**src/rtl/taylor_stage_ctrl.sv**
```systemverilog
// Sequencer for one Taylor stage: accepts (x-a, seed), runs N_ITER
// Horner MUL/ADD steps through the stage, returns 1 + A*(...(1 + A*B)).
//
// Ports:
//   CLK, RST_N (sync, active-low)
//   IN_VALID/IN_READY, IN_A, IN_B      operand handshake
//   OUT_VALID/OUT_READY, OUT           result handshake
//   STAGE_A, STAGE_B, STAGE_OUT        stage datapath connections
//   mul_ss, add_ss, mul_ss_en, add_ss_en  stage controls
// Config: define TAYLOR_CTRL_ABORT_EN to add the ABORT input, which
// drops an operation in MUL or ADD back to IDLE.

module taylor_stage_ctrl #(
  parameter int N_ITER = 4,
  parameter int W      = 26
) (
  input  logic         CLK,
  input  logic         RST_N,
`ifdef TAYLOR_CTRL_ABORT_EN
  input  logic         ABORT,
`endif
  input  logic         IN_VALID,
  output logic         IN_READY,
  input  logic [W-1:0] IN_A,
  input  logic [W-1:0] IN_B,
  output logic         OUT_VALID,
  input  logic         OUT_READY,
  output logic [W-1:0] OUT,
  output logic [W-1:0] STAGE_A,
  output logic [W-1:0] STAGE_B,
  input  logic [W-1:0] STAGE_OUT,
  output logic         mul_ss,
  output logic         add_ss,
  output logic         mul_ss_en,
  output logic         add_ss_en
);

  // Keep at least one counter bit so N_ITER=1 still elaborates.
  localparam int IW = (N_ITER > 1) ? $clog2(N_ITER) : 1;
  localparam logic [IW-1:0] ILAST = IW'(N_ITER - 1);

  typedef enum logic [1:0] {
    S_IDLE,
    S_MUL,
    S_ADD,
    S_DONE
  } state_t;

  state_t        state;
  state_t        state_nx;
  logic [IW-1:0] iter;
  logic          accept;
  logic          iter_inc;
  logic          out_load;
  logic          abort_req;

`ifdef TAYLOR_CTRL_ABORT_EN
  assign abort_req = ABORT;
`else
  assign abort_req = 1'b0;
`endif

  always_comb begin
    state_nx  = state;
    accept    = 1'b0;
    iter_inc  = 1'b0;
    out_load  = 1'b0;
    IN_READY  = 1'b0;
    OUT_VALID = 1'b0;
    mul_ss    = 1'b0;
    mul_ss_en = 1'b0;
    add_ss    = 1'b0;
    add_ss_en = 1'b0;
    unique case (state)
      S_IDLE: begin
        IN_READY = 1'b1;
        if (IN_VALID) begin
          accept   = 1'b1;
          state_nx = S_MUL;
        end
      end
      S_MUL: begin
        mul_ss_en = 1'b1;
        // First step multiplies by the seed; later steps by reg_add.
        mul_ss    = (iter == '0);
        state_nx  = abort_req ? S_IDLE : S_ADD;
      end
      S_ADD: begin
        add_ss_en = 1'b1;
        add_ss    = 1'b1;
        if (abort_req) begin
          state_nx = S_IDLE;
        end else if (iter == ILAST) begin
          out_load = 1'b1;
          state_nx = S_DONE;
        end else begin
          iter_inc = 1'b1;
          state_nx = S_MUL;
        end
      end
      S_DONE: begin
        OUT_VALID = 1'b1;
        if (OUT_READY) state_nx = S_IDLE;
      end
      default: state_nx = S_IDLE;
    endcase
  end

  always_ff @(posedge CLK) begin
    if (!RST_N) begin
      state   <= S_IDLE;
      iter    <= '0;
      OUT     <= '0;
      STAGE_A <= '0;
      STAGE_B <= '0;
    end else begin
      state <= state_nx;
      if (accept) begin
        STAGE_A <= IN_A;
        STAGE_B <= IN_B;
        iter    <= '0;
      end
      if (iter_inc) iter <= iter + 1'b1;
      if (out_load) OUT <= STAGE_OUT;
    end
  end

endmodule

```
**config.mk**
```make
export PLATFORM = ihp-sg13g2
export DESIGN_NAME = taylor_stage_ctrl
export DESIGN_NICKNAME = d
export VERILOG_FILES = /design/src/rtl/taylor_stage_ctrl.sv
export SDC_FILE = /design/constraint.sdc
export NUM_CORES = 1
export LEC_CHECK = 0
export ABC_AREA = 1
export BUFFER_PORTS_ARGS = -buffer_cell sg13g2_buf_4
export CORE_ASPECT_RATIO = 0.8
export CORE_UTILIZATION = 55
export CTS_CLUSTER_DIAMETER = 50
export DETAILED_ROUTE_END_ITERATION = 8
export PLACE_DENSITY = 0.88
export SYNTH_ARGS = -nofsm -noshare
export SYNTH_HDL_FRONTEND = slang
export SYNTH_SLANG_ARGS = --single-unit
```
**constraint.sdc**
```tcl
create_clock -name CLK -period 1.35 [get_ports CLK]
set_input_delay 0.2025 -clock CLK [delete_from_list [all_inputs] [get_ports CLK]]
set_output_delay 0.2025 -clock CLK [all_outputs]
set_load 0.01 [all_outputs]
```
**ihp-sg13g2_excerpts/config.mk**
```make
# Excerpt of ihp-sg13g2/config.mk
# A value set with ?= is a default, which the design's own settings replace.
export DONT_USE_CELLS += \
sg13g2_lgcp_1 \
sg13g2_sighold \
sg13g2_slgcp_1 \
sg13g2_dfrbp_2
export IO_PLACER_V ?= Metal2
export IO_PLACER_H ?= Metal3
export CORE_MARGIN ?= 17.5
export PLACE_DENSITY ?= 0.65
export MIN_ROUTING_LAYER    ?= Metal2
export MAX_ROUTING_LAYER    ?= Metal5
```
**ihp-sg13g2_excerpts/tech.lef**
```lef
# Excerpt of ihp-sg13g2/lef/sg13g2_tech.lef
LAYER Metal2
  TYPE ROUTING ;
  DIRECTION VERTICAL ;
  PITCH 0.48 ;
  WIDTH 0.20 ;
END Metal2
LAYER Metal3
  TYPE ROUTING ;
  DIRECTION HORIZONTAL ;
  PITCH 0.42 ;
  WIDTH 0.20 ;
END Metal3
LAYER Metal4
  TYPE ROUTING ;
  DIRECTION VERTICAL ;
  PITCH 0.48 ;
  WIDTH 0.20 ;
END Metal4
LAYER Metal5
  TYPE ROUTING ;
  DIRECTION HORIZONTAL ;
  PITCH 0.42 ;
  WIDTH 0.20 ;
END Metal5
# Excerpt of ihp-sg13g2/lef/sg13g2_stdcell.lef
SITE CoreSite
  CLASS CORE ;
  SIZE 0.48 BY 3.78 ;
END CoreSite
```
**ihp-sg13g2_excerpts/setRC.tcl**
```tcl
# Excerpt of ihp-sg13g2/setRC.tcl
# kohm/um and pF/um, for estimates until the routed wires are extracted.
set_layer_rc -layer Metal2 -resistance 2.53519E-03 -capacitance 1.69121E-04
set_layer_rc -layer Metal3 -resistance 1.54329E-03 -capacitance 1.82832E-04
set_layer_rc -layer Metal4 -resistance 6.31424E-04 -capacitance 1.66454E-04
set_layer_rc -layer Metal5 -resistance 6.84051E-04 -capacitance 8.57431E-05
set_wire_rc -signal -resistance 2.07259E-03 -capacitance 1.73072E-04
set_wire_rc -clock -resistance 2.48603E-03 -capacitance 1.44812E-04
```
**ihp-sg13g2_excerpts/cells.lib**
```liberty
/* An excerpt, not the whole library; the values are those that the flow read. It holds, for a
   selection of cell families, the type with the most total area after synthesis (run 1). It also
   covers part of the worst setup path after layout (run 1). Some of that path's arcs have their
   delay table, with only the index points near the path's slews and loads. Other cells, attributes
   and tables are omitted. */
/* ihp-sg13g2/lib/sg13g2_stdcell_typ_1p20V_25C.lib */
library (sg13g2_stdcell_typ_1p20V_25C) {
  delay_model : table_lookup;
  capacitive_load_unit (1,pf);
  leakage_power_unit : "1pW";
  time_unit : "1ns";
  voltage_unit : "1V";
  nom_temperature : 25;
  nom_voltage : 1.2;
  operating_conditions (sg13g2_stdcell_typ_1p20V_25C) {
    process : 1;
    temperature : 25;
    voltage : 1.2;
  }
  lu_table_template (TIMING_DELAY_7x7ds1) {
    variable_1 : input_net_transition;
    variable_2 : total_output_net_capacitance;
  }
  cell (sg13g2_a21oi_2) {
    area : 14.5152;
    cell_leakage_power : 228.946;
    pin (Y) {
      direction : "output";
      function : "!((A1*A2)+B1)";
    }
    pin (A1) {
      direction : "input";
      capacitance : 0.00581304;
    }
    pin (A2) {
      direction : "input";
      capacitance : 0.00608028;
    }
    pin (B1) {
      direction : "input";
      capacitance : 0.00564011;
    }
  }
  cell (sg13g2_buf_16) {
    area : 45.36;
    cell_leakage_power : 1385.39;
    pin (X) {
      direction : "output";
      function : "A";
    }
    pin (A) {
      direction : "input";
      capacitance : 0.0170499;
    }
  }
  cell (sg13g2_buf_4) {
    area : 14.5152;
    pin (X) {
      direction : "output";
      function : "A";
      timing () {
        related_pin : "A";
        timing_sense : positive_unate;
        timing_type : combinational;
        cell_rise (TIMING_DELAY_7x7ds1) {
          index_1 ("0.0186, 0.0966");
          index_2 ("0.001, 0.0936");
          values ( \
            "0.0708627, 0.146472", \
            "0.112562, 0.189354" \
          );
        }
      }
    }
    pin (A) {
      direction : "input";
      capacitance : 0.00370215;
    }
  }
  cell (sg13g2_dfrbpq_1) {
    area : 48.9888;
    cell_leakage_power : 510.516;
    pin (Q) {
      direction : "output";
      function : "IQ";
      timing () {
        related_pin : "CLK";
        timing_sense : non_unate;
        timing_type : rising_edge;
        cell_rise (TIMING_DELAY_7x7ds1) {
          index_1 ("0.0186, 0.0966, 0.174");
          index_2 ("0.0234, 0.039");
          values ( \
            "0.221556, 0.264872", \
            "0.259702, 0.303134", \
            "0.28525, 0.328671" \
          );
        }
      }
    }
    pin (CLK) {
      direction : "input";
      capacitance : 0.00276968;
    }
    pin (D) {
      direction : "input";
      capacitance : 0.00141962;
    }
    pin (RESET_B) {
      direction : "input";
      capacitance : 0.00508666;
    }
    ff (IQ,IQN) {
      clear : "RESET_B'";
      clocked_on : "CLK";
      next_state : "D";
    }
  }
  cell (sg13g2_inv_4) {
    area : 10.8864;
    pin (Y) {
      direction : "output";
      function : "!(A)";
      timing () {
        related_pin : "A";
        timing_sense : negative_unate;
        timing_type : combinational;
        cell_fall (TIMING_DELAY_7x7ds1) {
          index_1 ("0.0966, 0.174");
          index_2 ("0.001, 0.0936");
          values ( \
            "0.0319803, 0.117677", \
            "0.0399339, 0.151627" \
          );
        }
      }
    }
    pin (A) {
      direction : "input";
      capacitance : 0.0112211;
    }
  }
  cell (sg13g2_nand2_1) {
    area : 7.2576;
    cell_leakage_power : 81.2456;
    pin (Y) {
      direction : "output";
      function : "!(A*B)";
    }
    pin (A) {
      direction : "input";
      capacitance : 0.00288593;
    }
    pin (B) {
      direction : "input";
      capacitance : 0.00297812;
    }
  }
  cell (sg13g2_nor2_1) {
    area : 7.2576;
    pin (Y) {
      direction : "output";
      function : "!(A+B)";
      timing () {
        related_pin : "B";
        timing_sense : negative_unate;
        timing_type : combinational;
        cell_rise (TIMING_DELAY_7x7ds1) {
          index_1 ("0.0186, 0.0966");
          index_2 ("0.001, 0.0234, 0.039");
          values ( \
            "0.0354437, 0.167884, 0.257977", \
            "0.0583183, 0.203188, 0.293381" \
          );
        }
      }
    }
    pin (A) {
      direction : "input";
      capacitance : 0.00304068;
    }
    pin (B) {
      direction : "input";
      capacitance : 0.00291906;
    }
  }
  cell (sg13g2_nor2b_1) {
    area : 9.072;
    pin (Y) {
      direction : "output";
      function : "!(A+!B_N)";
      timing () {
        related_pin : "B_N";
        timing_sense : positive_unate;
        timing_type : combinational;
        cell_rise (TIMING_DELAY_7x7ds1) {
          index_1 ("0.0966, 0.174");
          index_2 ("0.001, 0.0234");
          values ( \
            "0.105429, 0.236985", \
            "0.126989, 0.258726" \
          );
        }
      }
    }
    pin (A) {
      direction : "input";
      capacitance : 0.00292348;
    }
    pin (B_N) {
      direction : "input";
      capacitance : 0.00226593;
    }
  }
}
```
Word level (Yosys, flattened, before mapping)
Cells that the tools add are included.
{"block": "word_totals", "elab_cells": 33, "out_inout_bits": 84, "register_bits": 82}
{"block": "classes", "n_reduce_logical": 4, "n_mux": 17, "add_sub_neg": 1, "n_eq_ne": 6}
{"operator": "$mux W1", "n": 11}
{"operator": "$mux W2", "n": 5}
{"operator": "$pmux W2 S4", "n": 1}
{"operator": "$eq A2 B2 Y1 const B", "n": 3}
{"operator": "$logic_not A2 Y1", "n": 2}
{"operator": "$ne A2 B2 Y1 const B", "n": 2}
{"operator": "$add A2 B1 Y2 const B", "n": 1}
{"operator": "$eq A2 B1 Y1 const B", "n": 1}
{"operator": "$reduce_and A2 Y1", "n": 1}
{"operator": "$reduce_bool A2 Y1", "n": 1}

Logic depth before layout (Yosys ltp)
Gate-level depths: netlist (run 1).
{"block": "logic_depth", "depth_word": 4, "depth_mapped": 8, "mapped_depth_nobuf": 6}

Worst setup path after synthesis (run 1)
No wires, ideal clock.
{"block": "synth_path", "kind": "reg2out", "start": "register state[1]", "end": "output add_ss_en", "t_required_ps": 1148, "setup_slack_ps": 554, "arrival_time_ps": 594, "stages_incl_launch_ff": 4, "cell_sequence": "dfrbpq_1 -> inv_1 -> nor2_1 -> buf_1"}
{"block": "synth_via", "elab_chain_cells": 2}
{"item": "start: declaration", "line": "49", "rtl": "state_t state;"}
{"item": "start signal: assignment", "line": "117", "rtl": "state <= state_nx;"}
{"item": "$eq A2 B2 Y1"}
{"item": "$mux W1"}
{"item": "end: declaration", "line": "35", "rtl": "output logic add_ss_en"}
No other way between the ends.

Worst setup path after layout (run 1)
{"block": "layout_path", "start": "register state[0]", "end": "output mul_ss"}
{"block": "layout_via", "elab_chain_cells": 2}
{"item": "$eq A2 B1 Y1", "line": "74", "rtl": "unique case (state)"}
{"item": "$mux W1", "line": "74"}
{"item": "end: declaration", "line": "32", "rtl": "output logic mul_ss,"}
No other way between the ends.

The excerpt's cells in the synthesized netlist (run 1)
{"lib_cell": "dfrbpq_1", "n": 82, "area_um2": 4017.1}
{"lib_cell": "nand2_1", "n": 110, "area_um2": 798.3}
{"lib_cell": "a21oi_2", "n": 50, "area_um2": 725.8}
{"lib_cell": "buf_16", "n": 8, "area_um2": 362.9}
{"lib_cell": "nor2_1", "n": 46, "area_um2": 333.8}
{"lib_cell": "buf_4", "n": 1, "area_um2": 14.5}
{"lib_cell": "inv_4", "n": 1, "area_um2": 10.9}
{"lib_cell": "nor2b_1", "n": 1, "area_um2": 9.1}
{"lib_cell": "other types (13)", "n": 128, "area_um2": 1359.0}
{"lib_cell": "all cells", "n": 427, "area_um2": 7631.4}

Slew, load and delay along the final worst setup path (run 1)
Extracted parasitics: loads include the wires, and delays are computed at the effective capacitance, not at the whole load.
{"block": "layout_path_start", "kind": "reg2out", "launch_clk_at_ns": 0.3324}
{"lib_cell": "dfrbpq_1", "pins": "CLK to Q", "edges": "rise to rise", "wire_delay_in_ns": 0.0000, "input_transition_ns": 0.0345, "load_pF": 0.0363, "arc_delay_ns": 0.2650}
{"lib_cell": "inv_4", "pins": "A to Y", "edges": "rise to fall", "wire_delay_in_ns": 0.0002, "input_transition_ns": 0.1522, "load_pF": 0.0205, "arc_delay_ns": 0.0596}
{"lib_cell": "nor2_1", "pins": "B to Y", "edges": "fall to rise", "wire_delay_in_ns": 0.0001, "input_transition_ns": 0.0415, "load_pF": 0.0095, "arc_delay_ns": 0.0939}
{"lib_cell": "nor2b_1", "pins": "B_N to Y", "edges": "rise to rise", "wire_delay_in_ns": 0.0001, "input_transition_ns": 0.1038, "load_pF": 0.0062, "arc_delay_ns": 0.1377}
{"lib_cell": "buf_4", "pins": "A to X", "edges": "rise to rise", "wire_delay_in_ns": 0.0001, "input_transition_ns": 0.0776, "load_pF": 0.0151, "arc_delay_ns": 0.1140}
{"block": "layout_capture", "arrival_time_ns": 1.0032, "t_required_ns": 1.1475, "setup_slack_ns": 0.1442}

==> summary.md, run 1 <==
| Metric | Value |
|---|---|
| Worst Hold Launch | IN_B[1] |
| WL Metal4 | 262 um |
| Max stage delay cell, worst path | dfrbpq_1 |
| Status | finished, violations left |
| Global-route wire length before repair | 24590 um |
| Netlist cell types | 21 |
| Final TNS setup | 0 ps |
| Vias per inst | 4.616 |
| Fin worst setup slack | 144.3 ps |
| Antenna cells | 0 |
| Post-synthesis compound-gate area fraction | 0.1046 |
| Max Fanout on Critical Path | 5 |
| Post-synthesis sequential area ratio | 0.5264 |
| Kind of critical path | flop to primary output |
| Final Cycle Share | 0.8931 |
| Core area | 13370 um^2 |
| Slew Viols, Final | 0 |
| Row cnt | 27 |
| Commonest non-fill, non-tap cells in the layout | buf_4, nand2_1, dfrbpq_1, tiehi, nand2_2 |
| Clock slew at reported path FFs | 40 ps |
| # fillers | 527 |
| Worst R2R Start | state[1] |
| Startpoint types | flop |
| CP endpoint kind | primary output |
| Root buf cell | buf_4 |
| Post-route ant nets | 0 |
| Non-Filler Instances | 719 |
| DRC violations left | 0 |
| Worst EP arrival | 1000 ps |
| Worst hold path depth | 3 |
| Grt total ovfl | 0 |
| Post-synthesis mux area share | 0 |
| Placed cells | 687 |
| Die Width | 166.7 um |
| Clock Skews | 4.215 ps |
| Crit path launch | state[0] |
| Worst skew pair latency | 330 ps |
| Via Count | 3319 |
| Synth Instances | 427 |
| Top-area cell type share of the netlist area | 0.5264 |
| Post-synthesis simple-gate area fraction | 0.2482 |
| Failing checks | fanout limit |
| Slowest cell delay on critical path | 270 ps |
| Fin crit period | 1206 ps |
| Fmax | 0.8294 GHz |
| Die height | 140.4 um |
| Num ports | 166 |
| Drt first-iter violations | 149 |
| Tap cells | 0 |
| Largest net degree at the start of global routing | 17 |
| Max-fanout violation count | 1 |
| Cell taking the most area after synthesis | dfrbpq_1 |
| Max Cap Viol | 0 |
| Post-Place Setup Slack | 207.3 ps |
| Initial antenna violation count | 0 |
| Nets | 789 |
| Power Density | 523.3 nW/um^2 |
| Syn-to-layout area delta | 40.56% |
| Post-DP HPWL | 13680 um |
| Ranking of synthesized cells by area | dfrbpq_1, nand2_1, a21oi_2 |
| Initial core utilization | 0.5706 |
| CP Cell Sequence | inv_4 > nor2_1 > nor2b_1 > buf_4 |
| Clock Tree Buf Depth | 2 |
| Post-synthesis xor/xnor area fraction | 0 |
| #FFs+latches synth | 82 |
| Finish-stage setup viols | 0 |
| Tightest Pin Transition | 257.3 ps |
| Buffers added on ports | 165 |
| Gpl congestion | 0.5682 |
| Vias in the first global route | 3608 |
| Syn Area/Cell | 17.87 um^2 |
| Ys Warns | 1 |
| Cells on worst reg2reg path | 5 |
| Required time of the critical path | 1150 ps |
| Routed Metal3 length | 7045 um |
| CTS buffer count | 17 |
| Final Core Density | 0.8021 |
| CTS Sinks | 82 |
| Wire per inst | 22.41 um |
| Final hold vios | 0 |
| Most common cell after layout, fill and taps aside | buf_4 |
| Total track usage | 0.09518 |
| RSZ-0062 raised after global routing | false |
| Post-Syn Area | 7631 um^2 |
| Fraction of layout cells with a size suffix above 1 | 0.4284 |
| Routed WL | 16110 um |
| DRT Pass-1 Iters | 4 |
| Leakage | 0.2606 uW |
| Largest family of logic cells by synthesized area | simple AND/OR/NAND/NOR gates |
| VDD IR-drop max | 13120 uV |
| Tightest Hold Check Type | input pin to flop |
| WL Metal2 | 8806 um |
| CTS tree | done |
| Slew Limit Headroom | 0.8974 |
| H-tree Lvls | 4 |
| DR top layer | Metal4 |
| Die area | 23400 um^2 |
| Postcts setup bufs | 0 |
metal layers:
| layer | vias up | global-route usage |
|---|---|---|
| Metal5 | - | 0 |
| Metal4 | 0 | 0.002185 |
| Metal3 | 33 | 0.1478 |
| Metal2 | 1423 | 0.2431 |
| Metal1 | 1863 | - |
timing repair:
action                                 in CTS  in global routing
endpoints found under the hold margin       0                  1
hold buffers                                0                  1
gates resized for setup                     0                  1
setup endpoints to repair                   0                  2
critical path, delay by kind of cell (launching register included):
family,cells,cell delay (ps)
flip-flops,1,270
AND/OR/NAND/NOR,2,230
buffers and inverters,2,170
final cells by class:
| class | count | area (um^2) | share of cell area |
|---|---|---|---|
| clock buffers | 17 | 391.9 | 0.03654 |
| clock inverters | 14 | 76.20 | 0.007104 |
| inverters | 33 | 186.9 | 0.01742 |
| multi-input cells | 284 | 2696 | 0.2514 |
| flip-flops and latches | 82 | 4017 | 0.3745 |
| tie cells | 82 | 595.1 | 0.05548 |
| repair buffers | 207 | 2763 | 0.2576 |
stage by stage:
step | area, um^2 | total power [uW] | hold slack, ps
after global placement | 10240 | 4051 | 296.6
after global routing | 10730 | 5803 | 1.689
after detailed placement | 10240 | 4071 | 301.0
final | 10730 | 5613 | 35.08
after CTS | 10710 | 5641 | 20.05
after floorplan | 8219 | 3809 | 291.7
registers in the layout, summed over array words and instances, names as in the netlist:
name and flops:
STAGE_B 26, OUT 26, STAGE_A 26, state 2, iter 2
Yosys cell counts:
master / count
a21oi_1: 6
a21oi_2: 50
buf_1: 1
buf_16: 8
buf_2: 4
buf_4: 1
buf_8: 13
dfrbpq_1: 82
inv_1: 31
inv_2: 1
inv_4: 1
nand2_1: 110
nand2_2: 54
nand2b_1: 1
nand3_1: 1
nor2_1: 46
nor2_2: 12
nor2b_1: 1
nor3_2: 1
o21ai_1: 2
tiehi: 1
worst paths after layout:
path,end,slack (ps)
max,mul_ss,140
min,STAGE_B[1],40
max reg2reg,STAGE_B[15],190
min reg2reg,STAGE_B[11],310
power breakdown:
part | switching, uW | total (uW) | internal (uW)
Sequential | 42.1 | 3450 | 3400
Combinational | 286 | 594 | 308
Clock | 647 | 1570 | 924
cells by family after synthesis:
group           count (synthesis)
simple gates                  226
flops                          82
buf+inv                        60
compound gates                 58
other cells                     1
Note: power is estimated with default switching activity, not from simulation.
==> inputs of run 2 (changes only) <==
CELL_PAD_IN_SITES_DETAIL_PLACEMENT = 0   (was unset)
CELL_PAD_IN_SITES_GLOBAL_PLACEMENT = 1   (was unset)
CORE_UTILIZATION = 43   (was 55)
PLACE_DENSITY = unset   (was 0.88)
PLACE_DENSITY_LB_ADDON = 0.1   (was unset)
==> run 2 against run 1 <==
Against the previous run:
- hold slack improved by 42 ps
- clock-buffer cell count unchanged
- maximum frequency decreased by 1.6%
- highest routed layer is now Metal5
- power increased by 18%
- design area increased by 2.9%
- clock skew decreased by 0.57 ps
- utilization decreased by 17 points
- global-route usage decreased by 1.8 points
- register-to-register slack improved by 70 ps
- the run still ends with fanout limit unresolved
==> summary.md, run 2 (synthesis results as in run 1) <==
| Metric | Value |
|---|---|
| Global-route wire length before repair | 24420 um |
| DRT Pass-1 Iters | 6 |
| Initial core utilization | 0.4391 |
| H-tree Lvls | 4 |
| Power Density | 600.5 nW/um^2 |
| Tap cells | 0 |
| Max Cap Viol | 0 |
| Die Width | 183.9 um |
| Core area | 17380 um^2 |
| Via Count | 3193 |
| Row cnt | 31 |
| Post-DP HPWL | 13000 um |
| Finish-stage setup viols | 0 |
| Num ports | 166 |
| Delay-heaviest family, CP | flip-flops |
| Final Core Density | 0.6352 |
| DRC violations left | 0 |
| Max stage delay cell, worst path | dfrbpq_1 |
| Slew Viols, Final | 0 |
| CP Cell Sequence | inv_1 > nor2_1 > buf_4 |
| Status | finished, violations left |
| Vias in the first global route | 3678 |
| # fillers | 904 |
| Die area | 28360 um^2 |
| Post-route ant nets | 0 |
| CTS tree | done |
| Commonest non-fill, non-tap cells in the layout | buf_4, nand2_1, dfrbpq_1, tiehi, nand2_2 |
| CTS buffer count | 17 |
| Worst skew pair latency | 290 ps |
| Tightest Hold Check Type | input pin to flop |
| WP buf/inv | 2 |
| Max-fanout violation count | 1 |
| Regs by FF count | OUT (26), STAGE_A (26), STAGE_B (26) |
| Buffers added on ports | 165 |
| CP endpoint kind | primary output |
| Slowest cell delay on critical path | 270 ps |
| Gpl congestion | 0.5414 |
| Fin crit period | 1226 ps |
| Nets | 787 |
| Slew Limit Headroom | 0.8955 |
| Most common cell after layout, fill and taps aside | buf_4 |
| Final TNS setup | 0 ps |
| Worst EP arrival | 1020 ps |
| Wire per inst | 21.81 um |
| VDD IR-drop max | 12470 uV |
| Fraction of layout cells with a size suffix above 1 | 0.4379 |
| Leakage | 0.4816 uW |
| Failing checks | fanout limit |
| Clock slew at reported path FFs | 30 ps |
| Max Fanout on Critical Path | 8 |
| Clock Tree Buf Depth | 2 |
| Total track usage | 0.07695 |
| Die height | 154.2 um |
| Tightest Pin Transition | 262.1 ps |
| Antenna cells | 0 |
| Required time of the critical path | 1150 ps |
| Kind of critical path | flop to primary output |
| Largest net degree at the start of global routing | 17 |
| Fmax | 0.8158 GHz |
| Postcts setup bufs | 0 |
| Startpoint types | flop |
| RSZ-0062 raised after global routing | false |
| FF+latch area | 4017 um^2 |
| Root buf cell | buf_8 |
| Drt first-iter violations | 91 |
| Grt total ovfl | 0 |
| Multi-input gate area | 2693 um^2 |
| Clock Skews | 3.642 ps |
| Post-cts hold buffer count | 0 |
| Syn-to-layout area delta | 44.67% |
| Initial antenna violation count | 0 |
| Final hold vios | 0 |
| Post-Place Setup Slack | 252.1 ps |
| Fin worst setup slack | 124.2 ps |
| Routed WL | 15640 um |
| Post-CTS sizing | 0 |
| CTS Sinks | 82 |
| Final Cycle Share | 0.9080 |
| Vias per inst | 4.453 |
==> run 2: worst paths after layout <==
kind              slack, ps        start     endpoint  cells past startpoint
setup / recovery        120     state[1]       add_ss                      3
hold / removal           80      IN_A[0]   STAGE_A[0]                      3
hold reg to reg         310  STAGE_A[22]  STAGE_A[22]                      2
setup reg to reg        260     state[1]   STAGE_B[7]                      6
==> run 2: through the flow <==
stage / total power (uW) / area, um^2 / cells / hold slack, ps
6_report: 6630 / 11040 / 717 / 77.35
5_1_grt: 6844 / 11040 / 717 / 53.46
4_1_cts: 6692 / 11040 / 717 / 56.41
3_5_place_dp: 4058 / 10220 / 686 / 304.1
3_3_place_gp: 4047 / 10220 / 686 / 297.9
2_1_floorplan: 3809 / 8219 / 508 / 291.7
==> run 2: final cells by class <==
| type | instances | area share |
|---|---|---|
| clock inverter | 14 | 0.006902 |
| sequential | 82 | 0.3638 |
| timing repair buffer | 205 | 0.2467 |
| multi-input combinational | 284 | 0.2439 |
| clock buffer | 17 | 0.06787 |
| inverter | 33 | 0.01693 |
| tie | 82 | 0.05390 |
==> run 2: layer usage <==
metal | up-vias | wire length [um] | GRT usage
Metal4 | 2 | 24 | 0
Metal3 | 11 | 7009 | 0.1265
Metal5 | - | 1 | 0
Metal1 | 1860 | - | -
Metal2 | 1320 | 8602 | 0.1875
==> run 2: worst reg2reg max path, stage delays in order, from the launching register on <==
cell	delay (ps)
dfrbpq_1	270
nor2_2	90
nand2_2	80
buf_1	180
buf_1	170
nand2_1	90
a21oi_2	80
==> run 2: where the power goes <==
part / internal [uW] / switching, uW
Combinational: 296 / 276
Clock: 1800 / 803
Sequential: 3410 / 40.7
Total: 5510 / 1120
